Note: the PDK is modified. The flow below ran on ASAP7 with modified .lib files, in which the cells' delays, pin capacitances and power were randomly rescaled. The results are therefore not those of the original ASAP7. The other PDK files (.lef, .gds, wire RC) are unchanged.

$ cat src/rtl/imem_arbiter.sv
// imem_arbiter: shares one synchronous single-port instruction/data RAM
// among NCORES cores. Round-robin arbitration with bounded bursts; every
// access takes two clocks (ADDR, then DATA where acq pulses).
// Optional feature: define IMEM_BCAST_EN to serve an identical read from
// all cores as a single broadcast access.
module imem_arbiter #(
    parameter int NCORES    = 4,
    parameter int AW        = 8,
    parameter int DW        = 8,
    parameter int BURST_MAX = 4
) (
    input  logic                        clk,
    input  logic                        rst_n,
    input  logic [NCORES-1:0]           rden,
    input  logic [NCORES-1:0]           wren,
    input  logic [NCORES*AW-1:0]        addr,
    input  logic [NCORES*DW-1:0]        din,
    input  logic [DW-1:0]               ram_q,
    output logic [NCORES-1:0]           acq,
    output logic [NCORES*DW-1:0]        dq,
    output logic [AW-1:0]               ram_addr,
    output logic [DW-1:0]               ram_din,
    output logic                        ram_wren,
    output logic [$clog2(NCORES)-1:0]   grant_id
);

    localparam int IW = $clog2(NCORES);
    localparam int CW = $clog2(BURST_MAX + 1);
    localparam logic [CW-1:0] BMAX = CW'(BURST_MAX);

    typedef enum logic [1:0] {IDLE, ADDR, DATA} state_t;

    state_t            state, state_n;
    logic [NCORES-1:0] req;
    logic              grant;
    logic [IW-1:0]     last;
    logic [IW-1:0]     win;
    logic              found;
    logic [CW-1:0]     cnt;
    logic              bcast;
    logic              bc_hit;
    logic [AW-1:0]     win_addr;
    logic [DW-1:0]     win_din;
    logic              win_wr;

    assign req = rden | wren;
    assign dq  = {NCORES{ram_q}};

    // Winner selection. A zero burst count means nothing has been granted
    // since reset, so the repeat rule is skipped and core 0 gets first pick.
    always_comb begin
        win   = last;
        found = 1'b0;
        if (cnt != '0 && req[last] && cnt < BMAX) begin
            found = 1'b1;
        end
        for (int unsigned k = 1; k <= NCORES; k++) begin
            int unsigned idx;
            idx = (32'(last) + k) % NCORES;
            if (!found && req[IW'(idx)]) begin
                win   = IW'(idx);
                found = 1'b1;
            end
        end
    end

    // Mux the winning core's address, data and direction.
    always_comb begin
        win_addr = '0;
        win_din  = '0;
        win_wr   = 1'b0;
        for (int unsigned i = 0; i < NCORES; i++) begin
            if (win == IW'(i)) begin
                win_addr = addr[i*AW +: AW];
                win_din  = din[i*DW +: DW];
                win_wr   = wren[i];
            end
        end
    end

    // Broadcast detection: every core reads the same address, nobody writes.
    always_comb begin
`ifdef IMEM_BCAST_EN
        bc_hit = (&rden) && !(|wren);
        for (int unsigned i = 1; i < NCORES; i++) begin
            if (addr[i*AW +: AW] != addr[AW-1:0]) begin
                bc_hit = 1'b0;
            end
        end
`else
        bc_hit = 1'b0;
`endif
    end

    // Next-state logic: grant from IDLE or DATA, ADDR always moves to DATA.
    always_comb begin
        state_n = state;
        grant   = 1'b0;
        case (state)
            IDLE, DATA: begin
                if (|req) begin
                    grant   = 1'b1;
                    state_n = ADDR;
                end else begin
                    state_n = IDLE;
                end
            end
            ADDR:    state_n = DATA;
            default: state_n = IDLE;
        endcase
    end

    // State register.
    always_ff @(posedge clk or negedge rst_n) begin
        if (!rst_n) begin
            state <= IDLE;
        end else begin
            state <= state_n;
        end
    end

    // RAM port, completion pulse, and round-robin/burst bookkeeping.
    always_ff @(posedge clk or negedge rst_n) begin
        if (!rst_n) begin
            acq      <= '0;
            ram_addr <= '0;
            ram_din  <= '0;
            ram_wren <= 1'b0;
            grant_id <= '0;
            last     <= IW'(NCORES - 1);
            cnt      <= '0;
            bcast    <= 1'b0;
        end else begin
            acq      <= '0;
            ram_wren <= 1'b0;
            if (grant) begin
                if (bc_hit) begin
                    bcast    <= 1'b1;
                    ram_addr <= addr[AW-1:0];
                end else begin
                    bcast    <= 1'b0;
                    ram_addr <= win_addr;
                    ram_din  <= win_din;
                    ram_wren <= win_wr;
                    grant_id <= win;
                    last     <= win;
                    if (win == last && cnt != '0) begin
                        if (cnt < BMAX) begin
                            cnt <= cnt + 1'b1;
                        end
                    end else begin
                        cnt <= CW'(1);
                    end
                end
            end else if (state == ADDR) begin
                if (bcast) begin
                    acq <= '1;
                end else begin
                    acq[grant_id] <= 1'b1;
                end
            end
        end
    end

endmodule

$ cat config.mk
export PLATFORM = asap7
export DESIGN_NAME = imem_arbiter
export DESIGN_NICKNAME = d
export VERILOG_FILES = /design/src/rtl/imem_arbiter.sv
export SDC_FILE = /design/constraint.sdc
export NUM_CORES = 1
export LEC_CHECK = 0
export ABC_AREA = 0
export BC_NLDM_LIB_FILES = /design/modified/asap7sc7p5t_AO_RVT_FF_nldm_211120.lib /design/modified/asap7sc7p5t_INVBUF_RVT_FF_nldm_220122.lib /design/modified/asap7sc7p5t_OA_RVT_FF_nldm_211120.lib /design/modified/asap7sc7p5t_SIMPLE_RVT_FF_nldm_211120.lib /design/modified/asap7sc7p5t_SEQ_RVT_FF_nldm_220123.lib
export BUFFER_PORTS_ARGS = -buffer_cell BUFx3_ASAP7_75t_R
export CAP_MARGIN = 20
export CORE_ASPECT_RATIO = 0.5
export CORE_MARGIN = 2
export CORE_UTILIZATION = 53
export CORNER = BC
export CTS_CLUSTER_SIZE = 25
export DETAILED_ROUTE_END_ITERATION = 8
export GPL_ROUTABILITY_DRIVEN = 0
export GPL_TIMING_DRIVEN = 0
export PLACE_DENSITY = 0.95
export SYNTH_ARGS = -nofsm -noshare
export SYNTH_HDL_FRONTEND = slang
export SYNTH_SLANG_ARGS = --single-unit
$ cat constraint.sdc
# times in ps, capacitances in fF
create_clock -name clk -period 875 [get_ports clk]
set_clock_uncertainty 10 [all_clocks]
set_input_delay 175 -clock clk [delete_from_list [all_inputs] [get_ports clk]]
set_output_delay 175 -clock clk [all_outputs]
set_load 2 [all_outputs]
$ cat asap7_excerpts/config.mk
# Some lines of asap7/config.mk
# The design's config.mk overrides what is set with ?=.
export DONT_USE_CELLS          = *x1p*_ASAP7* *xp*_ASAP7*
export DONT_USE_CELLS          += SDF* ICG*
export MIN_ROUTING_LAYER       ?= M2
export MIN_CLK_ROUTING_LAYER   ?= M4
export MAX_ROUTING_LAYER       ?= M7
$ cat asap7_excerpts/tech.lef
# Some lines of asap7/lef/asap7_tech_1x_201209.lef
LAYER M1
  TYPE ROUTING ;
  DIRECTION VERTICAL ;
  PITCH 0.036 ;
  WIDTH 0.018 ;
END M1
LAYER M2
  TYPE ROUTING ;
  DIRECTION HORIZONTAL ;
  WIDTH 0.018 ;
  PITCH 0.045 0.036 ;
END M2
LAYER M3
  TYPE ROUTING ;
  DIRECTION VERTICAL ;
  PITCH 0.036 ;
  WIDTH 0.018 ;
END M3
LAYER M4
  TYPE ROUTING ;
  DIRECTION HORIZONTAL ;
  PITCH 0.048 ;
  WIDTH 0.024 ;
END M4
LAYER M5
  TYPE ROUTING ;
  DIRECTION VERTICAL ;
  PITCH 0.048 ;
  WIDTH 0.024 ;
END M5
LAYER M6
  TYPE ROUTING ;
  DIRECTION HORIZONTAL ;
  PITCH 0.064 ;
  WIDTH 0.032 ;
END M6
LAYER M7
  TYPE ROUTING ;
  DIRECTION VERTICAL ;
  PITCH 0.064 ;
  WIDTH 0.032 ;
  TYPE ROUTING ;
  DIRECTION VERTICAL ;
END M7
# Some lines of asap7/lef/asap7sc7p5t_28_R_1x_220121a.lef
SITE asap7sc7p5t
  CLASS CORE ;
  SIZE 0.054 BY 0.270 ;
END asap7sc7p5t
$ cat asap7_excerpts/setRC.tcl
# Some lines of asap7/setRC.tcl
# Resistance in kohm and capacitance in fF, per um of wire. Final timing uses extracted values instead.
set_layer_rc -layer M2 -resistance 4.62311E-02 -capacitance 1.84542E-01
set_layer_rc -layer M3 -resistance 3.63251E-02 -capacitance 1.53955E-01
set_layer_rc -layer M4 -resistance 2.03083E-02 -capacitance 1.89434E-01
set_layer_rc -layer M5 -resistance 1.93005E-02 -capacitance 1.71593E-01
set_layer_rc -layer M6 -resistance 1.18619E-02 -capacitance 1.76146E-01
set_layer_rc -layer M7 -resistance 1.25311E-02 -capacitance 1.47030E-01
set_wire_rc -signal -resistance 3.23151E-02 -capacitance 1.73323E-01
set_wire_rc -clock -resistance 5.13971E-02 -capacitance 1.44549E-01
$ cat asap7_excerpts/modified/cells.lib
/* modified .lib: these are not the original PDK's values */
/* Excerpt of the modified library that the flow read. It holds, for a selection of cell families,
   the type with the most total area after synthesis (run 1). Some cells of the worst setup path
   after layout (run 1) are included. Delay tables are given for some arcs of that path, cut to the
   rows and columns near its slews and loads. Of an arc's conditions, only those that set its delay
   on the path are kept. The other tables are samples, cut to their first index points. All files
   have the units and conditions of the first. Everything else is left out. */
/* /design/modified/asap7sc7p5t_AO_RVT_FF_nldm_211120.lib (modified) */
library (asap7sc7p5t_AO_RVT_FF_nldm_211120) {
  delay_model : table_lookup;
  capacitive_load_unit (1,ff);
  leakage_power_unit : "1pW";
  time_unit : "1ps";
  voltage_unit : "1V";
  nom_voltage : 0.77;
  lu_table_template (delay_template_7x7_x1) {
    variable_1 : input_net_transition;
    variable_2 : total_output_net_capacitance;
  }
  power_lut_template (power_template_7x7_x1) {
    variable_1 : input_transition_time;
    variable_2 : total_output_net_capacitance;
  }
  cell (AO21x1_ASAP7_75t_R) {
    area : 0.08748;
    leakage_power () {
      value : 82.0151;
    }
    pin (Y) {
      direction : output;
      function : "(A1 * A2) + (B)";
      max_capacitance : 46.08;
      timing () {
        related_pin : "A2";
        timing_sense : positive_unate;
        timing_type : combinational;
        cell_fall (delay_template_7x7_x1) {
          index_1 ("10, 20, 40");
          index_2 ("0.72, 1.44, 2.88");
          values ( \
            "16.6822, 19.104, 23.3176", \
            "19.5898, 22.0455, 26.2951", \
            "23.7107, 26.2369, 30.5294" \
          );
        }
      }
      timing () {
        related_pin : "B";
        timing_sense : positive_unate;
        timing_type : combinational;
        when : "(!A1 * A2)";
        cell_fall (delay_template_7x7_x1) {
          index_1 ("5, 10, 20, 40");
          index_2 ("0.72, 1.44");
          values ( \
            "16.7842, 19.2292", \
            "18.0328, 20.4796", \
            "20.372, 22.8432", \
            "23.9842, 26.5498" \
          );
        }
      }
      internal_power () {
        related_pin : "B";
        when : "(!A1 * !A2)";
        rise_power (power_template_7x7_x1) {
          index_1 ("5, 10, 20");
          index_2 ("0.72, 1.44");
          values ( \
            "0.107124, 0.112164", \
            "0.101981, 0.106127", \
            "0.0989688, 0.102728" \
          );
        }
      }
    }
    pin (A1) {
      direction : input;
      capacitance : 0.632408;
    }
    pin (A2) {
      direction : input;
      capacitance : 0.646856;
    }
    pin (B) {
      direction : input;
      capacitance : 0.647152;
    }
  }
}
/* /design/modified/asap7sc7p5t_INVBUF_RVT_FF_nldm_220122.lib (modified) */
library (asap7sc7p5t_INVBUF_RVT_FF_nldm_211120) {
  lu_table_template (delay_template_7x7_x1) {
    variable_1 : input_net_transition;
    variable_2 : total_output_net_capacitance;
  }
  power_lut_template (power_template_7x7_x1) {
    variable_1 : input_transition_time;
    variable_2 : total_output_net_capacitance;
  }
  cell (BUFx2_ASAP7_75t_R) {
    area : 0.0729;
    leakage_power () {
      value : 117.421;
    }
    pin (Y) {
      direction : output;
      function : "A";
      max_capacitance : 92.16;
      internal_power () {
        related_pin : "A";
        rise_power (power_template_7x7_x1) {
          index_1 ("5, 10");
          index_2 ("1.44, 2.88");
          values ( \
            "0.281634, 0.294486", \
            "0.273204, 0.284395" \
          );
        }
      }
    }
    pin (A) {
      direction : input;
      capacitance : 0.507797;
    }
  }
  cell (BUFx4f_ASAP7_75t_R) {
    area : 0.11664;
    pin (Y) {
      direction : output;
      function : "A";
      max_capacitance : 184.32;
      timing () {
        related_pin : "A";
        timing_sense : positive_unate;
        timing_type : combinational;
        cell_fall (delay_template_7x7_x1) {
          index_1 ("20, 40, 80, 160");
          index_2 ("5.76, 11.52");
          values ( \
            "25.8259, 30.7811", \
            "31.996, 37.0993", \
            "40.6006, 45.943", \
            "52.5683, 58.2444" \
          );
        }
      }
    }
    pin (A) {
      direction : input;
      capacitance : 0.959156;
    }
  }
  cell (INVx1_ASAP7_75t_R) {
    area : 0.04374;
    leakage_power () {
      value : 25.7668;
    }
    pin (Y) {
      direction : output;
      function : "!A";
      max_capacitance : 46.08;
      timing () {
        related_pin : "A";
        timing_sense : negative_unate;
        timing_type : combinational;
        cell_rise (delay_template_7x7_x1) {
          index_1 ("5, 10");
          index_2 ("0.72, 1.44");
          values ( \
            "4.42733, 6.11076", \
            "5.68724, 7.54427" \
          );
        }
      }
    }
    pin (A) {
      direction : input;
      capacitance : 0.622182;
    }
  }
}
/* /design/modified/asap7sc7p5t_OA_RVT_FF_nldm_211120.lib (modified) */
library (asap7sc7p5t_OA_RVT_FF_nldm_211120) {
  lu_table_template (delay_template_7x7_x1) {
    variable_1 : input_net_transition;
    variable_2 : total_output_net_capacitance;
  }
  cell (OA211x2_ASAP7_75t_R) {
    area : 0.11664;
    leakage_power () {
      value : 106.574;
    }
    pin (Y) {
      direction : output;
      function : "(A1 * B * C) + (A2 * B * C)";
      max_capacitance : 92.16;
      timing () {
        related_pin : "B";
        timing_sense : positive_unate;
        timing_type : combinational;
        when : "(A1 * A2 * C)";
        cell_fall (delay_template_7x7_x1) {
          index_1 ("10, 20, 40");
          index_2 ("1.44, 2.88");
          values ( \
            "41.2748, 45.6458", \
            "46.0289, 50.4061", \
            "56.6083, 60.9363" \
          );
        }
      }
    }
    pin (A1) {
      direction : input;
      capacitance : 0.443756;
    }
    pin (A2) {
      direction : input;
      capacitance : 0.467744;
    }
    pin (B) {
      direction : input;
      capacitance : 0.358354;
    }
    pin (C) {
      direction : input;
      capacitance : 0.366754;
    }
  }
}
/* /design/modified/asap7sc7p5t_SIMPLE_RVT_FF_nldm_211120.lib (modified) */
library (asap7sc7p5t_SIMPLE_RVT_FF_nldm_250407) {
  lu_table_template (delay_template_7x7) {
    variable_1 : input_net_transition;
    variable_2 : total_output_net_capacitance;
  }
  cell (AND3x1_ASAP7_75t_R) {
    area : 0.08748;
    cell_leakage_power : 108.33;
    leakage_power () {
      value : 108.33;
    }
    pin (Y) {
      direction : output;
      function : "(A * B * C)";
      max_capacitance : 46.08;
      timing () {
        related_pin : "A";
        timing_sense : positive_unate;
        timing_type : combinational;
        cell_rise (delay_template_7x7) {
          index_1 ("5, 10");
          index_2 ("0.72, 1.44, 2.88");
          values ( \
            "20.524, 23.8597, 29.5556", \
            "22.1603, 25.4774, 31.1644" \
          );
        }
      }
    }
    pin (A) {
      direction : input;
      capacitance : 0.54879;
    }
    pin (B) {
      direction : input;
      capacitance : 0.514455;
    }
    pin (C) {
      direction : input;
      capacitance : 0.54215;
    }
  }
  cell (NAND2x1_ASAP7_75t_R) {
    area : 0.08748;
    cell_leakage_power : 97.1203;
    leakage_power () {
      value : 97.1203;
    }
    pin (Y) {
      direction : output;
      function : "(!A) + (!B)";
      max_capacitance : 46.08;
    }
    pin (A) {
      direction : input;
      capacitance : 1.18688;
    }
    pin (B) {
      direction : input;
      capacitance : 1.1886;
    }
  }
  cell (NAND2x2_ASAP7_75t_R) {
    area : 0.1458;
    pin (Y) {
      direction : output;
      function : "(!A) + (!B)";
      max_capacitance : 92.16;
      timing () {
        related_pin : "B";
        timing_sense : negative_unate;
        timing_type : combinational;
        cell_fall (delay_template_7x7) {
          index_1 ("40, 80");
          index_2 ("2.88, 5.76, 11.52");
          values ( \
            "15.5381, 21.9751, 31.9475", \
            "18.61, 27.2482, 40.531" \
          );
        }
      }
    }
    pin (A) {
      direction : input;
      capacitance : 2.309;
    }
    pin (B) {
      direction : input;
      capacitance : 2.44394;
    }
  }
  cell (NAND3x2_ASAP7_75t_R) {
    area : 0.2916;
    pin (Y) {
      direction : output;
      function : "(!A) + (!B) + (!C)";
      max_capacitance : 92.16;
      timing () {
        related_pin : "C";
        timing_sense : negative_unate;
        timing_type : combinational;
        cell_rise (delay_template_7x7) {
          index_1 ("10, 20");
          index_2 ("5.76, 11.52, 23.04");
          values ( \
            "23.5461, 33.4386, 52.8735", \
            "27.8414, 37.7522, 57.2163" \
          );
        }
      }
    }
    pin (A) {
      direction : input;
      capacitance : 3.18021;
    }
    pin (B) {
      direction : input;
      capacitance : 3.10303;
    }
    pin (C) {
      direction : input;
      capacitance : 2.87903;
    }
  }
  cell (NOR2x1_ASAP7_75t_R) {
    area : 0.08748;
    cell_leakage_power : 44.4967;
    leakage_power () {
      value : 44.4967;
    }
    pin (Y) {
      direction : output;
      function : "(!A * !B)";
      max_capacitance : 46.08;
      timing () {
        related_pin : "A";
        timing_sense : negative_unate;
        timing_type : combinational;
        cell_rise (delay_template_7x7) {
          index_1 ("5, 10, 20");
          index_2 ("0.72, 1.44");
          values ( \
            "8.23732, 10.5307", \
            "9.71692, 12.0835", \
            "11.6231, 14.4448" \
          );
        }
      }
    }
    pin (A) {
      direction : input;
      capacitance : 0.91513;
    }
    pin (B) {
      direction : input;
      capacitance : 0.92752;
    }
  }
  cell (OR3x1_ASAP7_75t_R) {
    area : 0.08748;
    cell_leakage_power : 125.228;
    leakage_power () {
      value : 125.228;
    }
    pin (Y) {
      direction : output;
      function : "(A) + (B) + (C)";
      max_capacitance : 46.08;
    }
    pin (A) {
      direction : input;
      capacitance : 0.692917;
    }
    pin (B) {
      direction : input;
      capacitance : 0.649978;
    }
    pin (C) {
      direction : input;
      capacitance : 0.685044;
    }
  }
  cell (OR4x1_ASAP7_75t_R) {
    area : 0.10206;
    pin (Y) {
      direction : output;
      function : "(A) + (B) + (C) + (D)";
      max_capacitance : 46.08;
      timing () {
        related_pin : "B";
        timing_sense : positive_unate;
        timing_type : combinational;
        cell_fall (delay_template_7x7) {
          index_1 ("5, 10, 20, 40");
          index_2 ("1.44, 2.88");
          values ( \
            "33.8082, 39.7794", \
            "35.0029, 40.9731", \
            "37.712, 43.6851", \
            "42.7431, 48.8066" \
          );
        }
      }
    }
    pin (A) {
      direction : input;
      capacitance : 0.696346;
    }
    pin (B) {
      direction : input;
      capacitance : 0.650464;
    }
    pin (C) {
      direction : input;
      capacitance : 0.649074;
    }
    pin (D) {
      direction : input;
      capacitance : 0.66827;
    }
  }
  cell (TIEHIx1_ASAP7_75t_R) {
    area : 0.04374;
    cell_leakage_power : 1.17619;
    leakage_power () {
      value : 1.17619;
    }
    pin (H) {
      direction : output;
      function : "1";
    }
  }
}
/* /design/modified/asap7sc7p5t_SEQ_RVT_FF_nldm_220123.lib (modified) */
library (asap7sc7p5t_SEQ_RVT_FF_nldm_220123) {
  lu_table_template (delay_template_7x7) {
    variable_1 : input_net_transition;
    variable_2 : total_output_net_capacitance;
  }
  power_lut_template (passive_power_template_7x1) {
    variable_1 : input_transition_time;
  }
  cell (DFFASRHQNx1_ASAP7_75t_R) {
    area : 0.37908;
    leakage_power () {
      value : 217.365;
    }
    pin (QN) {
      direction : output;
      function : "IQN";
      max_capacitance : 46.08;
      timing () {
        related_pin : "CLK";
        timing_sense : non_unate;
        timing_type : rising_edge;
        cell_rise (delay_template_7x7) {
          index_1 ("5, 10, 20");
          index_2 ("0.72, 1.44, 2.88");
          values ( \
            "47.6576, 52.2138, 59.734", \
            "49.6121, 54.1813, 61.7051", \
            "53.1052, 57.6749, 65.198" \
          );
        }
      }
    }
    pin (CLK) {
      direction : input;
      capacitance : 0.558499;
      internal_power () {
        when : "(!D * !RESETN * !SETN * !QN)";
        rise_power (passive_power_template_7x1) {
          index_1 ("5, 10");
          values ( \
            "0.291015, 0.286804" \
          );
        }
      }
    }
    pin (D) {
      direction : input;
      capacitance : 0.692006;
    }
    pin (RESETN) {
      direction : input;
      capacitance : 0.891229;
    }
    pin (SETN) {
      direction : input;
      capacitance : 1.29255;
    }
    ff (IQN,IQNN) {
      clear : "!SETN";
      clocked_on : "CLK";
      next_state : "!D";
      preset : "!RESETN";
    }
  }
}
The following results are with the modified .lib, not the original.
* Yosys cells after proc, flatten, opt, wreduce, memory -nomap -nowiden
Cells that the tools add are included.
Storage, ports and cells: memory bits (writable) 0, memories 0, word-level logic and storage cells 88, memory bits (read-only) 0, bits in latches 0, bits in registers 30, output and inout bits 55
Cells by class: reduce and logical (&&, ||, !) cells 18, add/sub/neg operators 5, shift operators 0, divide/modulo/power cells 0, equality and inequality tests 7, multipliers 0, $lt $le $gt $ge 8, bitwise operators 1, multiplexer cells 41
Operators with widths (count):
- two-way mux 8 bit | 8
- < comparator 2 x 3 -> 1 bit (second input constant) | 6
- two-way mux 1 bit | 18
- binary-select mux 1 bit (select 2 bit) | 5
- logical AND 1 bit | 8
- two-way mux 2 bit | 4
- two-way mux 4 bit | 2
- == test 2 bit (second input constant) | 3
- two-way mux 3 bit | 2
- adder 2 x 1 -> 2 bit (second input constant) | 2
- adder 2 bit (second input constant) | 2
- == test 2 x 1 -> 1 bit (second input constant) | 2
- zero test 1 bit | 4
- zero test 2 bit | 2
- OR 4 bit | 1
- one-hot mux 2 bit (2 select lines) | 1
- OR reduction 4 bit | 1
- adder 3 x 1 -> 3 bit (second input constant) | 1
- < comparator 3 bit (second input constant) | 1
- nonzero test 3 bit | 1
- demux 1 bit (select 2 bit) | 1
- == test 2 bit | 1
- greater-or-equal comparator 2 x 1 -> 1 bit (second input constant) | 1
- inequality test 2 x 1 -> 1 bit (second input constant) | 1
- 2 further kinds | 2

* Longest topological paths before layout
Gate-level depths: netlist (run 1).
depth after elaboration 24, depth in mapped cells 10

* Least setup slack after synthesis (run 1)
OpenSTA, ideal clock, no wires.
path kind in2reg, start in rden[2], end reg ram_addr[3], data required time 856.9 ps, data arrival time 426.5 ps, slack 430.4 ps, path buffers 2, setup time 8.1 ps, cell stages on the path 9, path through OR4x1 -> OA211x2 -> AO21x1 -> BUFx6f -> NAND3x2 -> NAND2x2 -> BUFx4f -> AO21x1 -> AO222x2
On the way: word-level cells in the longest chain between the ends 23, elaborated cells between the ends (all ways) 40, those cells by class eq/ne (3); mux (24); bitwise (1); reduce/logical (12)
Ends and longest elaborated chain:
- start: declaration | RTL line 14 | input logic [NCORES-1:0] rden,
- OR 4 bit (*) | RTL line 46 | assign req = rden | wren;
- binary-select mux 1 bit (select 2 bit) | RTL line 54 | if (cnt != '0 && req[last] && cnt < BMAX) begin
- two-way mux 1 bit (not written as such) | RTL line 54
- logical AND 1 bit (2 in a row) | RTL line 54
- two-way mux 1 bit | RTL line 54
- zero test 1 bit | RTL line 60 | if (!found && req[IW'(idx)]) begin
- logical AND 1 bit | RTL line 60
- two-way mux 1 bit | RTL line 60
- (+3 left out)
- zero test 1 bit | RTL line 60
- logical AND 1 bit | RTL line 60
- two-way mux 1 bit | RTL line 60
- zero test 1 bit | RTL line 60
- logical AND 1 bit | RTL line 60
- two-way mux 2 bit | RTL line 60
- zero test 2 bit | RTL line 73 | if (win == IW'(i)) begin
- two-way mux 8 bit (4 in a row) | RTL line 73
- end signal: assignment | RTL line 139 | ram_addr <= addr[AW-1:0];
- end signal: assignment | RTL line 142 | ram_addr <= win_addr;
- end: declaration | RTL line 21 | output logic [AW-1:0] ram_addr,
Every way passes the cells marked *; elsewhere a longest branch is shown, timed or not. The select of a mux whose other input is x is not followed. A chain may end at the register's enable or synchronous reset.

* Final worst setup path (run 1)
start in wren[3], end reg ram_addr[3]
On the way: word-level cells in the longest chain between the ends 23, elaborated cells between the ends (all ways) 40, those cells by class eq/ne (3); mux (24); bitwise (1); reduce/logical (12)
Ends and longest elaborated chain:
- start: declaration | RTL line 15 | input logic [NCORES-1:0] wren,
- OR 4 bit (*) | RTL line 46
- binary-select mux 1 bit (select 2 bit) | RTL line 54
- two-way mux 1 bit (not written as such) | RTL line 54
- logical AND 1 bit (2 in a row) | RTL line 54
- two-way mux 1 bit | RTL line 54
- zero test 1 bit | RTL line 60
- logical AND 1 bit | RTL line 60
- two-way mux 1 bit | RTL line 60
- (+3 left out)
- zero test 1 bit | RTL line 60
- logical AND 1 bit | RTL line 60
- two-way mux 1 bit | RTL line 60
- zero test 1 bit | RTL line 60
- logical AND 1 bit | RTL line 60
- two-way mux 2 bit | RTL line 60
- zero test 2 bit | RTL line 73
- two-way mux 8 bit (4 in a row) | RTL line 73
Marks and branches as above.

* Cells and area after synthesis (run 1), for the excerpt's cell types
Cells by type:
- DFFASRHQNx1 | count 30, total area 11.372 µm²
- BUFx2 | count 46, total area 3.353 µm²
- AO21x1 | count 33, total area 2.887 µm²
- AND3x1 | count 31, total area 2.712 µm²
- NAND2x1 | count 18, total area 1.575 µm²
- INVx1 | count 32, total area 1.400 µm²
- OR3x1 | count 13, total area 1.137 µm²
- OR4x1 | count 8, total area 0.816 µm²
- NAND3x2 | count 2, total area 0.583 µm²
- OA211x2 | count 5, total area 0.583 µm²
- NOR2x1 | count 5, total area 0.437 µm²
- NAND2x2 | count 1, total area 0.146 µm²
- BUFx4f | count 1, total area 0.117 µm²
- TIEHIx1 | count 1, total area 0.044 µm²
- other types (19) | count 78, total area 10.541 µm²
- total | count 304, total area 37.704 µm²

* Slew, load and delay along the final worst setup path (run 1)
With extracted wires. A load is pins plus wire; the timer also models wire resistance, so a delay can differ from the table's value at that load.
Start of the path: path kind in2reg, input arrival 175.0 ps
Arcs:
- BUFx3 | arc A -> Y, edge in and out fall -> fall, input wire delay 0.1 ps, input slew 0.2 ps, fanout 5, output load 4.13 fF, arc delay 17.3 ps
- OR4x1 | arc B -> Y, edge in and out fall -> fall, input wire delay 0.6 ps, input slew 14.0 ps, fanout 3, output load 2.47 fF, arc delay 40.2 ps
- OA211x2 | arc B -> Y, edge in and out fall -> fall, input wire delay 0.3 ps, input slew 24.6 ps, fanout 1, output load 0.72 fF, arc delay 46.2 ps
- AO21x1 | arc B -> Y, edge in and out fall -> fall, input wire delay 0.1 ps, input slew 14.1 ps, fanout 1, output load 1.22 fF, arc delay 20.7 ps
- BUFx6f | arc A -> Y, edge in and out fall -> fall, input wire delay 0.1 ps, input slew 11.4 ps, fanout 6, output load 6.27 fF, arc delay 20.3 ps
- NAND3x2 | arc C -> Y, edge in and out fall -> rise, input wire delay 0.4 ps, input slew 11.9 ps, fanout 10, output load 9.20 fF, arc delay 29.4 ps
- NAND2x2 | arc B -> Y, edge in and out rise -> fall, input wire delay 2.6 ps, input slew 55.3 ps, fanout 10, output load 8.95 fF, arc delay 29.7 ps
- BUFx4f | arc A -> Y, edge in and out fall -> fall, input wire delay 0.6 ps, input slew 43.8 ps, fanout 10, output load 8.83 fF, arc delay 35.0 ps
- AO21x1 | arc A2 -> Y, edge in and out fall -> fall, input wire delay 0.4 ps, input slew 21.5 ps, fanout 1, output load 1.25 fF, arc delay 21.6 ps
- AO222x2 | arc C1 -> Y, edge in and out fall -> fall, input wire delay 0.3 ps, input slew 11.2 ps, fanout 1, output load 0.72 fF, arc delay 31.5 ps
At the end point: data arrival time 472.3 ps, data required time 913.4 ps, slack 441.1 ps

The following results are with the modified .lib, not the original.
==> results by group, run 1 <==
Place
  • Placement Cell Area: just over 50 sq um
  • Placed Cells: 503
  • Post-DP HPWL: 940 microns
  • Port Buffers: between 100 and 150

Min path
  • Hold EP: state[1]
  • Hold Crit Depth: 2
  • Hold path start: state[1]
  • HP Class: reg -> reg

Yosys
  • Avg Inst Size Synth: roughly 0.12 sq um
  • Post-synthesis sequential area ratio: between 30% and 40%
  • Post-Syn Area: about 38 sq um
  • Cells after Synth: roughly 300
  • Flops & latches, synth: 30
  • Synth Warn #: 1
  • Ys flop type: DFFASRHQNx1
  • Post-synthesis cell type count: 33
  • Share of synthesized flip-flops with an asynchronous set or reset: 100%

Timing
  • Setup violations, final: 0
  • Fmax: 2300 MHz
  • Max_slew headroom: around 70%
  • Fin crit period: between 400 and 500 ps
  • Fin. max-slew vios: 0
  • Setup TNS: 0 ps
  • Final Hold Vio Count: 0
  • Period utilization: roughly 50%
  • RSZ-0062 raised after global routing: no
  • Worst-Margin Slew: about 100 ps

Floorplanning
  • # IOs: about 140
  • Die area: ~160 sq um
  • Die height: approximately 10 microns
  • Initial cell density of the core: a little under three fifths
  • Die width: 15.9 microns
  • Site row count: 21
  • CORE AREA: between 60 and 70 sq um

Power and ir drop
  • Clock power frac: under 10%
  • Logic pwr share: between 70 and 80%
  • Switching part of the total: a little under half
  • PD cells: around 9600 nW/um^2
  • Maximum VDD drop: between 3 and 4 mV
  • Power Internal: ~270 uW
  • LEAKAGE: around 0.038 uW
  • Flop pwr share: 16.0%
  • NetSw: between 200 and 250 uW

Drt
  • Drt first pass iters: 4
  • DRT antenna net count: 0
  • Routed WL: 1.11 mm
  • Starting DRT DRC Count: 149
  • Via count: between 3,000 and 4,000
  • Vias per Instance: just over 7
  • Wire per inst: 2.17 microns
  • DRC: 0

Worst setup path
  • Crit path arrival time: 472 ps
  • Reg2Reg Setup Slack: 500 ps
  • Max Fanout on Critical Path: 10
  • Worst r2r src: last[0]
  • R2R depth: 9
  • FF-to-FF End: ram_addr[3]
  • Crit Path Category: in -> reg
  • Crit end category: register
  • CP Data Required Time: just over 900 ps
  • Critical path launch point type: input port

Final layout
  • Cell Count, Final, Fillers Out: 510
  • Cell area after layout: 52.1 sq um
  • Final nets: 550
  • P&R area growth vs syn: 38.1%
  • Inserted Diodes: 0
  • FILL cells: 340
  • Share of cells above drive strength 1: 48.1%

Clock network
  • Clock sinks: 30
  • Hold Buf Count CTS: 0
  • Root Buffer: BUFx4
  • Clock buffer depth: 2
  • Clock transition at path regs: 20 ps
  • TritonCTS buffer count: 5
  • Post-CTS Setup Bufs: 0
  • CTS tree: built
  • Cts repair resizes: 0
  • H-tree depth: 2
  • Latest clock arrival within the worst-skew pair: 54 ps

Status
  • Status: finished clean

Global route
  • Global route overflow: 0
  • Vias in the first global route: around 3,200
  • Largest net degree at the start of global routing: 31
  • First-pass GRT wire length: ~1.7 mm
  • Global-route usage over all layers: between 8 and 9%

Job
  • Max-cap violations: 0
## logic make-up after synthesis
family | share of synthesized area (%)
other cells | 0.116
flops | 30.2
simple gates | 26.5
buf+inv | 14.8
compound gates | 28.5
## cells in the final DEF, fill, tap and decap left out
| master | instances |
|---|---|
| BUFx3 | 132 |
| BUFx2 | 46 |
| AO21x1 | 33 |
| INVx1 | 32 |
| AND3x1 | 31 |
| DFFASRHQNx1 | 30 |
| TIEHIx1 | 30 |
| NAND2x1 | 18 |
| AND4x1 | 17 |
| OR3x1 | 13 |
| AO222x2 | 9 |
| OR4x1 | 8 |
| AOI22x1 | 8 |
| AO22x1 | 7 |
| AO31x2 | 7 |
| OAI21x1 | 5 |
| NOR2x1 | 5 |
| OR2x2 | 5 |
| OA211x2 | 5 |
| BUFx4 | 5 |
| AOI21x1 | 3 |
| OA21x2 | 3 |
| BUFx6f | 2 |
| NAND3x2 | 2 |
| INVx3 | 2 |
| INVx2 | 1 |
| OA222x2 | 1 |
| NAND2x2 | 1 |
| NAND3x1 | 1 |
| AO211x2 | 1 |
| BUFx4f | 1 |
| AOI211x1 | 1 |
| NOR3x1 | 1 |
| AND2x2 | 1 |
| OA22x2 | 1 |
## critical path, stage by stage
cell and delay (ps):
BUFx3 17, OR4x1 40, OA211x2 46, AO21x1 21, BUFx6f 20, NAND3x2 29, NAND2x2 30, BUFx4f 35
AO21x1 22, AO222x2 31
## power groups by stage
stage / sequential (uW) / combinational [uW] / clock, uW
final: 79.9 / 382 / 37.3
after detailed placement: 80.7 / 381 / 0
after global routing: 80.7 / 395 / 39.2
after global placement: 80.7 / 378 / 0
after CTS: 79.7 / 381 / 37.4
after floorplan: 79.4 / 300 / 0
## worst max path at each step
stage | cells past startpoint | endpoint | start
finish | 10 | ram_addr[3] | wren[3]
global route | 10 | ram_addr[4] | wren[3]
CTS | 10 | ram_addr[4] | wren[3]
detailed placement | 10 | ram_addr[4] | wren[3]
global placement | 10 | ram_addr[4] | wren[3]
floorplan | 9 | ram_addr[3] | rden[2]
## registers in the layout (all words and copies together), names as in the netlist
register and flops:
ram_addr 8, ram_wren 1, acq 4, grant_id 2
last 2, cnt 3, state 2, ram_din 8
## per-layer routing
metal | GRT usage, % | up-vias | routed length [microns] | share of wire [%]
M4 | 4.54 | 100 | 190 | 17
M1 | - | 1362 | - | -
M7 | 0 | - | 0 | 0
M5 | 4.98 | 10 | 108 | 9.7
M3 | 14.8 | 291 | 475 | 43
M6 | 0 | 6 | 0 | 0
M2 | 16.5 | 1823 | 333 | 30
## Yosys cell counts, types with 2 or more instances
cell type,n,area (sq um)
AND3x1,31,2.71
AND4x1,17,1.74
AO21x1,33,2.89
AO222x2,9,1.57
AO22x1,7,0.919
AO31x2,7,1.63
AOI21x1,3,0.350
AOI22x1,8,1.17
BUFx2,46,3.35
BUFx3,4,0.350
BUFx6f,2,0.292
DFFASRHQNx1,30,11.4
INVx1,32,1.40
NAND2x1,18,1.57
NAND3x2,2,0.583
NOR2x1,5,0.437
OA211x2,5,0.583
OA21x2,3,0.306
OAI21x1,5,0.583
OR2x2,5,0.437
OR3x1,13,1.14
OR4x1,8,0.816
## cell type report
cell class	count	area, sq um	area share [%]
clock buffers	5	0.510	0.980
plain buffers	53	4.11	7.90
multi-input cells	187	20.7	39.8
tie cells	30	1.31	2.52
inverters	33	1.46	2.80
well taps	42	1.22	2.35
repair buffers	128	11.2	21.5
flip-flops and latches	30	11.4	21.8
clock inverters	2	0.146	0.280
## through the flow
step	hold WS, ps	total power [uW]	utilization (%)	setup WS, ps
after floorplan	44.6	379	-	430
after global placement	46.4	459	76.6	388
after detailed placement	48.3	461	76.6	388
after CTS	48.8	498	77.6	444
after global routing	51.7	515	77.6	435
final	48.8	499	77.6	441
Note: power is estimated with default switching activity, not from simulation.
==> run 2: changes to the inputs <==
--- a/config.mk
+++ b/config.mk
@@ -11,13 +11,13 @@
 export CAP_MARGIN = 20
 export CORE_ASPECT_RATIO = 0.5
 export CORE_MARGIN = 2
-export CORE_UTILIZATION = 53
+export CORE_UTILIZATION = 44
 export CORNER = BC
 export CTS_CLUSTER_SIZE = 25
 export DETAILED_ROUTE_END_ITERATION = 8
 export GPL_ROUTABILITY_DRIVEN = 0
 export GPL_TIMING_DRIVEN = 0
-export PLACE_DENSITY = 0.95
+export PLACE_DENSITY = 0.89
 export SYNTH_ARGS = -nofsm -noshare
 export SYNTH_HDL_FRONTEND = slang
 export SYNTH_SLANG_ARGS = --single-unit
==> constraint.sdc (replaced) <==
# times in ps, capacitances in fF
create_clock -name clk -period 365 [get_ports clk]
set_clock_uncertainty 10 [all_clocks]
set_input_delay 73 -clock clk [delete_from_list [all_inputs] [get_ports clk]]
set_output_delay 73 -clock clk [all_outputs]
set_load 2 [all_outputs]
The following results are with the modified .lib, not the original.
==> results by group, run 2 (synthesis gave the netlist of run 1 again) <==
Status
  • Status: finished clean (unchanged)

Power and ir drop
  • NetSw: 557 uW (was 229 uW)
  • Switching part of the total: 43.5% (was 45.9%)
  • Logic pwr share: 75.0% (was 76.5%)
  • LEAKAGE: 0.0392 uW (was 0.0381 uW)
  • Power Internal: 722 uW (was 270 uW)
  • PD cells: 24,100 nW/um^2 (was 9590 nW/um^2)
  • Clock power frac: 10.1% (was 7.5%)
  • Maximum VDD drop: 9.00 mV (was 3.33 mV)
  • Flop pwr share: 14.9% (was 16.0%)

Drt
  • Wire per inst: 2.20 microns (was 2.17 microns)
  • Wl on M2: 347 microns (was 333 microns)
  • Starting DRT DRC Count: 138 (was 149)
  • Routed wl M4: 171 microns (was 190 microns)
  • Routed WL: 1.14 mm (was 1.11 mm)
  • DRC: 0 (unchanged)
  • Drt first pass iters: 4 (unchanged)
  • M3 WL: 489 microns (was 475 microns)
  • Vias per Instance: 6.95 (was 7.04)
  • Via count: 3,609 (was 3,592)
  • DRT antenna net count: 0 (unchanged)

Final layout
  • FILL cells: 423 (was 340)
  • Share of cells above drive strength 1: 48.8% (was 48.1%)
  • P&R area growth vs syn: 40.6% (was 38.1%)
  • Most common cell after layout, fill and taps aside: BUFx3 (unchanged)
  • Inserted Diodes: 0 (unchanged)
  • Top Registers: ram_addr (8), ram_din (8), acq (4) (unchanged)
  • Commonest non-fill, non-tap cells in the layout: 140 x BUFx3, 42 x BUFx2, 33 x AO21x1 (was 132 x BUFx3, 46 x BUFx2, 33 x AO21x1)
  • Cell area after layout: 53.0 sq um (was 52.1 sq um)
  • Final nets: 555 (was 550)

Timing
  • Final Hold Slack: 11.0 ps (was 48.8 ps)
  • Max_slew headroom: 66.9% (was 68.7%)
  • Setup violations, final: 0 (unchanged)
  • Worst-Margin Slew: 106 ps (was 100 ps)
  • Final Hold Vio Count: 0 (unchanged)
  • Fin crit period: about 360 ps
  • Fin. max-slew vios: 0 (unchanged)
  • Period utilization: 97.9%
  • RSZ-0062 raised after global routing: no (unchanged)
  • Fmax: about 2800 MHz

Floorplanning
  • CORE AREA: 80.8 sq um (was 67.1 sq um)
  • Die area: 180 sq um (was 159 sq um)
  • Die width: 17.1 microns (was 15.9 microns)
  • Initial cell density of the core: 46.7% (was 56.2%)
  • Die height: 10.5 microns (was 9.96 microns)
  • # IOs: 137 (unchanged)
  • Site row count: 23 (was 21)

Clock network
  • Clock transition at path regs: 20 ps (about the same)
  • H-tree depth: 2 (unchanged)
  • Latest clock arrival within the worst-skew pair: 54 ps (about the same)
  • CTS tree: built (unchanged)
  • Root Buffer: BUFx4 (unchanged)
  • Clock buffer depth: 2 (unchanged)
  • Clock sinks: 30 (unchanged)
  • TritonCTS buffer count: 5 (unchanged)

Worst setup path
  • R2R depth: 9 (unchanged)
  • Worst r2r src: last[0] (unchanged)
  • Reg2Reg Setup Slack: 8 ps (was 500 ps)
  • Max Fanout on Critical Path: 10 (unchanged)
  • Critical path launch point type: register (was input port)
  • CP Data Required Time: 393 ps (was 913 ps)
  • Crit path arrival time: 386 ps (was 472 ps)
  • Crit end category: register (unchanged)
  • FF-to-FF End: ram_addr[3] (unchanged)
  • Crit Path Category: reg -> reg (was in -> reg)

Global route
  • First-pass GRT wire length: 1.68 mm (was 1.67 mm)
  • Vias in the first global route: 3,358 (was 3,249)
  • Global route overflow: 0 (unchanged)
  • Global-route usage over all layers: 7.36% (was 8.22%)
  • Largest net degree at the start of global routing: 31 (unchanged)

Min path
  • HP Class: in -> async (was reg -> reg)

Job
  • Max-cap violations: 0 (unchanged)

Place
  • Placement Cell Area: 51.5 sq um (was 51.4 sq um)
  • Port Buffers: 128 (unchanged)
  • Post-DP HPWL: 959 microns (was 940 microns)
run 2: cell count changes in the layout (fill, tap and decap cells not counted):
cell	change
AND4x1	-1
AND4x2	+1
BUFx16f	+1
BUFx2	-4
BUFx3	+8
BUFx4f	+1
BUFx6f	+1
INVx3	-2
run 2: what timing repair did:
| item | CTS | global route |
|---|---|---|
| endpoints found under the setup margin | 17 | 17 |
| gates resized for setup | 1 | 5 |
| pin swaps | 1 | 1 |
| hold buffers | 0 | 0 |
| endpoints found under the hold margin | 0 | 0 |
| cloned | 0 | 0 |
| setup buffers | 3 | 2 |
run 2: per-layer routing:
| metal | GRT usage [%] | share of wire, % | vias up |
|---|---|---|---|
| M1 | - | - | 1371 |
| M2 | 13.6 | 30 | 1812 |
| M3 | 13.8 | 43 | 328 |
| M4 | 3.88 | 15 | 98 |
| M5 | 5.09 | 12 | 0 |
| M6 | 0 | 0 | 0 |
| M7 | 0 | 0 | - |
run 2: how the worst max path moves through the flow:
stage                     startpoint           to  slack (ps)
after floorplan              rden[2]  ram_addr[3]          22
after global placement       wren[2]  ram_addr[3]         -20
after detailed placement     wren[2]  ram_addr[3]         -19
after CTS                    last[0]  ram_addr[3]           6
after global routing         last[0]  ram_addr[4]           2
final                        last[0]  ram_addr[3]           8
run 2: worst max-delay path, cell delays in order (launching register included):
cell	delay (ps)
DFFASRHQNx1	73
BUFx4f	37
NAND2x1	15
OA222x2	53
AO21x1	20
BUFx2	31
BUFx3	33
AND3x1	26
AO21x1	16
AO222x2	21
run 2: area by class of cell:
| class | instances | area [sq um] | share of cell area, % |
|---|---|---|---|
| Tap cell | 46 | 1.34 | 2.53 |
| Tie cell | 30 | 1.31 | 2.47 |
| Sequential cell | 30 | 11.4 | 21.4 |
| Timing Repair Buffer | 133 | 11.6 | 21.9 |
| Inverter | 33 | 1.46 | 2.75 |
| Multi-Input combinational cell | 187 | 20.7 | 39.1 |
| Clock buffer | 7 | 0.977 | 1.84 |
| Buffer | 53 | 4.20 | 7.92 |
run 2: metrics by stage:
step / cells / TNS (ps) / util, % / setup WS, ps / power, uW
after floorplan: 333 / 0 / - / 22.4 / 909
after global placement: 507 / -240 / 63.7 / -19.9 / 1100
after detailed placement: 507 / -247 / 63.7 / -18.8 / 1110
after CTS: 517 / 0 / 65.3 / 6.50 / 1250
after global routing: 519 / 0 / 65.6 / 1.70 / 1320
final: 519 / 0 / 65.6 / 7.60 / 1280
run 2: power by group through the flow:
stage,Combinational [uW],Clock [uW],Sequential (uW)
2_1_floorplan,719,0,190
3_3_place_gp,907,0,193
3_5_place_dp,916,0,193
4_1_cts,935,129,191
5_1_grt,994,133,193
6_report,960,129,191
==> run 3: changes to the inputs <==
--- a/config.mk
+++ b/config.mk
@@ -7,7 +7,7 @@
 export LEC_CHECK = 0
 export ABC_AREA = 0
 export BC_NLDM_LIB_FILES = /design/modified/asap7sc7p5t_AO_RVT_FF_nldm_211120.lib /design/modified/asap7sc7p5t_INVBUF_RVT_FF_nldm_220122.lib /design/modified/asap7sc7p5t_OA_RVT_FF_nldm_211120.lib /design/modified/asap7sc7p5t_SIMPLE_RVT_FF_nldm_211120.lib /design/modified/asap7sc7p5t_SEQ_RVT_FF_nldm_220123.lib
-export BUFFER_PORTS_ARGS = -buffer_cell BUFx3_ASAP7_75t_R
+export BUFFER_PORTS_ARGS = -buffer_cell BUFx2_ASAP7_75t_R
 export CAP_MARGIN = 20
 export CORE_ASPECT_RATIO = 0.5
 export CORE_MARGIN = 2
The following results are with the modified .lib, not the original.
==> results by group, run 3 (synthesis gave the netlist of run 1 again) <==
Final layout
  • P&R area growth vs syn: 36.2% (was 40.6%)
  • Share of cells above drive strength 1: 49.2% (was 48.8%)
  • Top Registers: ram_addr (8), ram_din (8), acq (4) (unchanged)
  • Most common cell after layout, fill and taps aside: BUFx2 (was BUFx3)
  • Inserted Diodes: 0 (unchanged)
  • Cell Count, Final, Fillers Out: 522 (was 519)
  • Commonest non-fill, non-tap cells in the layout: 171 x BUFx2, 33 x AO21x1, 32 x INVx1 (was 140 x BUFx3, 42 x BUFx2, 33 x AO21x1)
  • Final nets: 557 (was 555)

Worst setup path
  • Max Fanout on Critical Path: 10 (unchanged)
  • FF-to-FF End: ram_addr[6] (was ram_addr[3])
  • Crit path from: last[0] (unchanged)
  • R2R depth: 9 (unchanged)
  • Crit Path Category: reg -> reg (unchanged)
  • Crit end category: register (unchanged)
  • Worst r2r src: last[0] (unchanged)
  • CP Data Required Time: 394 ps (was 393 ps)
  • Crit path arrival time: 386 ps (about the same)
  • Critical path launch point type: register (unchanged)
  • Reg2Reg Setup Slack: 8 ps (about the same)

Power and ir drop
  • NetSw: 564 uW (was 557 uW)
  • Switching part of the total: 44.8% (was 43.5%)
  • Overall Power: 1260 uW (was 1280 uW)
  • LEAKAGE: 0.0355 uW (was 0.0392 uW)
  • Logic pwr share: 76.3% (was 75.0%)
  • Maximum VDD drop: 9.28 mV (was 9.00 mV)
  • Flop pwr share: 15.3% (was 14.9%)
  • PD cells: 24,500 nW/um^2 (was 24,100 nW/um^2)
  • Power Internal: 695 uW (was 722 uW)
  • Clock power frac: 8.4% (was 10.1%)

Global route
  • First-pass GRT wire length: 1.69 mm (was 1.68 mm)
  • Global-route usage over all layers: 7.28% (was 7.36%)
  • Global route overflow: 0 (unchanged)
  • Largest net degree at the start of global routing: 31 (unchanged)
  • Vias in the first global route: 3,370 (was 3,358)

Drt
  • DRC: 0 (unchanged)
  • DRT antenna net count: 0 (unchanged)
  • Drt first pass iters: 4 (unchanged)
  • Starting DRT DRC Count: 123 (was 138)
  • Routed WL: 1.13 mm (was 1.14 mm)
  • Vias per Instance: 6.95 (about the same)
  • Wire per inst: 2.16 microns (was 2.20 microns)
  • Via count: 3,626 (was 3,609)

Job
  • Max-cap violations: 0 (unchanged)

Timing
  • Worst-Margin Slew: 141 ps (was 106 ps)
  • Period utilization: 97.8% (was 97.9%)
  • Fin crit period: 357 ps (about the same)
  • Fmax: 2800 MHz (about the same)
  • Final Hold Vio Count: 0 (unchanged)
  • Fin. max-slew vios: 0 (unchanged)
  • Max_slew headroom: 56.0% (was 66.9%)
  • Setup violations, final: 0 (unchanged)

Clock network
  • H-tree depth: 2 (unchanged)
  • Latest clock arrival within the worst-skew pair: 55 ps (was 54 ps)
  • Hold Buf Count CTS: 0 (unchanged)
  • Root Buffer: BUFx4 (unchanged)
  • TritonCTS buffer count: 5 (unchanged)
  • Clock buffer depth: 2 (unchanged)
  • CTS tree: built (unchanged)
  • Clock transition at path regs: 21 ps (was 20 ps)
  • Clock sinks: 30 (unchanged)

Status
  • Status: finished clean (unchanged)

Floorplanning
  • Die width: 17.1 microns (unchanged)
  • CORE AREA: 80.8 sq um (unchanged)
  • # IOs: 137 (unchanged)
  • Initial cell density of the core: 46.7% (unchanged)
  • Site row count: 23 (unchanged)
  • Die area: 180 sq um (unchanged)
  • Die height: 10.5 microns (unchanged)

Place
  • Placed Cells: 507 (unchanged)
  • Port Buffers: 128 (unchanged)
  • Post-DP HPWL: 942 microns (was 959 microns)

Min path
  • HP Class: in -> async (unchanged)
## run 3: metal layers
metal	wire length (microns)	vias up	track usage, %
M1	-	1376	-
M2	338	1819	13.9
M3	471	323	13.2
M4	174	104	3.63
M5	142	4	5.35
M6	0	0	0
M7	0	-	0
## run 3: final cells by class
| cell class | instances | area [sq um] |
|---|---|---|
| clock buffer | 6 | 0.656 |
| fill | 449 | 29.5 |
| tie | 30 | 1.31 |
| sequential | 30 | 11.4 |
| timing repair buffer | 135 | 10.1 |
| buffer | 53 | 4.24 |
| tap | 46 | 1.34 |
| clock inverter | 2 | 0.175 |
| multi-input combinational | 187 | 20.7 |
| inverter | 33 | 1.46 |
## run 3: timing repair
action | CTS | global route
setup buffers | 2 | 5
pin swaps | 1 | 3
setup endpoints to repair | 17 | 17
cloned | 0 | 0
resized for setup | 1 | 6
## run 3: worst max-delay path by stage
stage                  end  cells past startpoint
2_1_floorplan  ram_addr[3]                      9
3_3_place_gp   ram_addr[3]                     10
3_5_place_dp   ram_addr[4]                     10
4_1_cts        ram_addr[4]                      9
5_1_grt        ram_addr[4]                      9
6_report       ram_addr[6]                      9
## run 3: worst max-delay path, stage by stage, from the launching register on
cell         delay (ps)
DFFASRHQNx1          74
BUFx3                30
NAND2x1              16
OA222x2              56
AO21x1               20
BUFx2                31
BUFx2                37
AND3x1               28
AO21x1               15
AO222x2              20
## run 3: per-stage QoR
stage               cell area, sq um  hold slack, ps  setup TNS (ps)  util [%]  worst slack (ps)
floorplan                       39.0            29.7               0         -              22.4
global placement                49.6            46.4            -299      61.4             -23.4
detailed placement              49.6            48.1            -332      61.4             -23.9
CTS                             50.7            28.2               0      62.8              5.40
global route                    51.4            27.4           -2.45      63.5             -1.82
finish                          51.4            24.7               0      63.5              8.13
## run 3: power groups by stage
stage / logic (uW) / registers, uW / clock network (uW)
global placement: 873 / 194 / 0
CTS: 902 / 191 / 106
floorplan: 719 / 190 / 0
finish: 961 / 192 / 106
global route: 999 / 195 / 110
detailed placement: 882 / 194 / 0
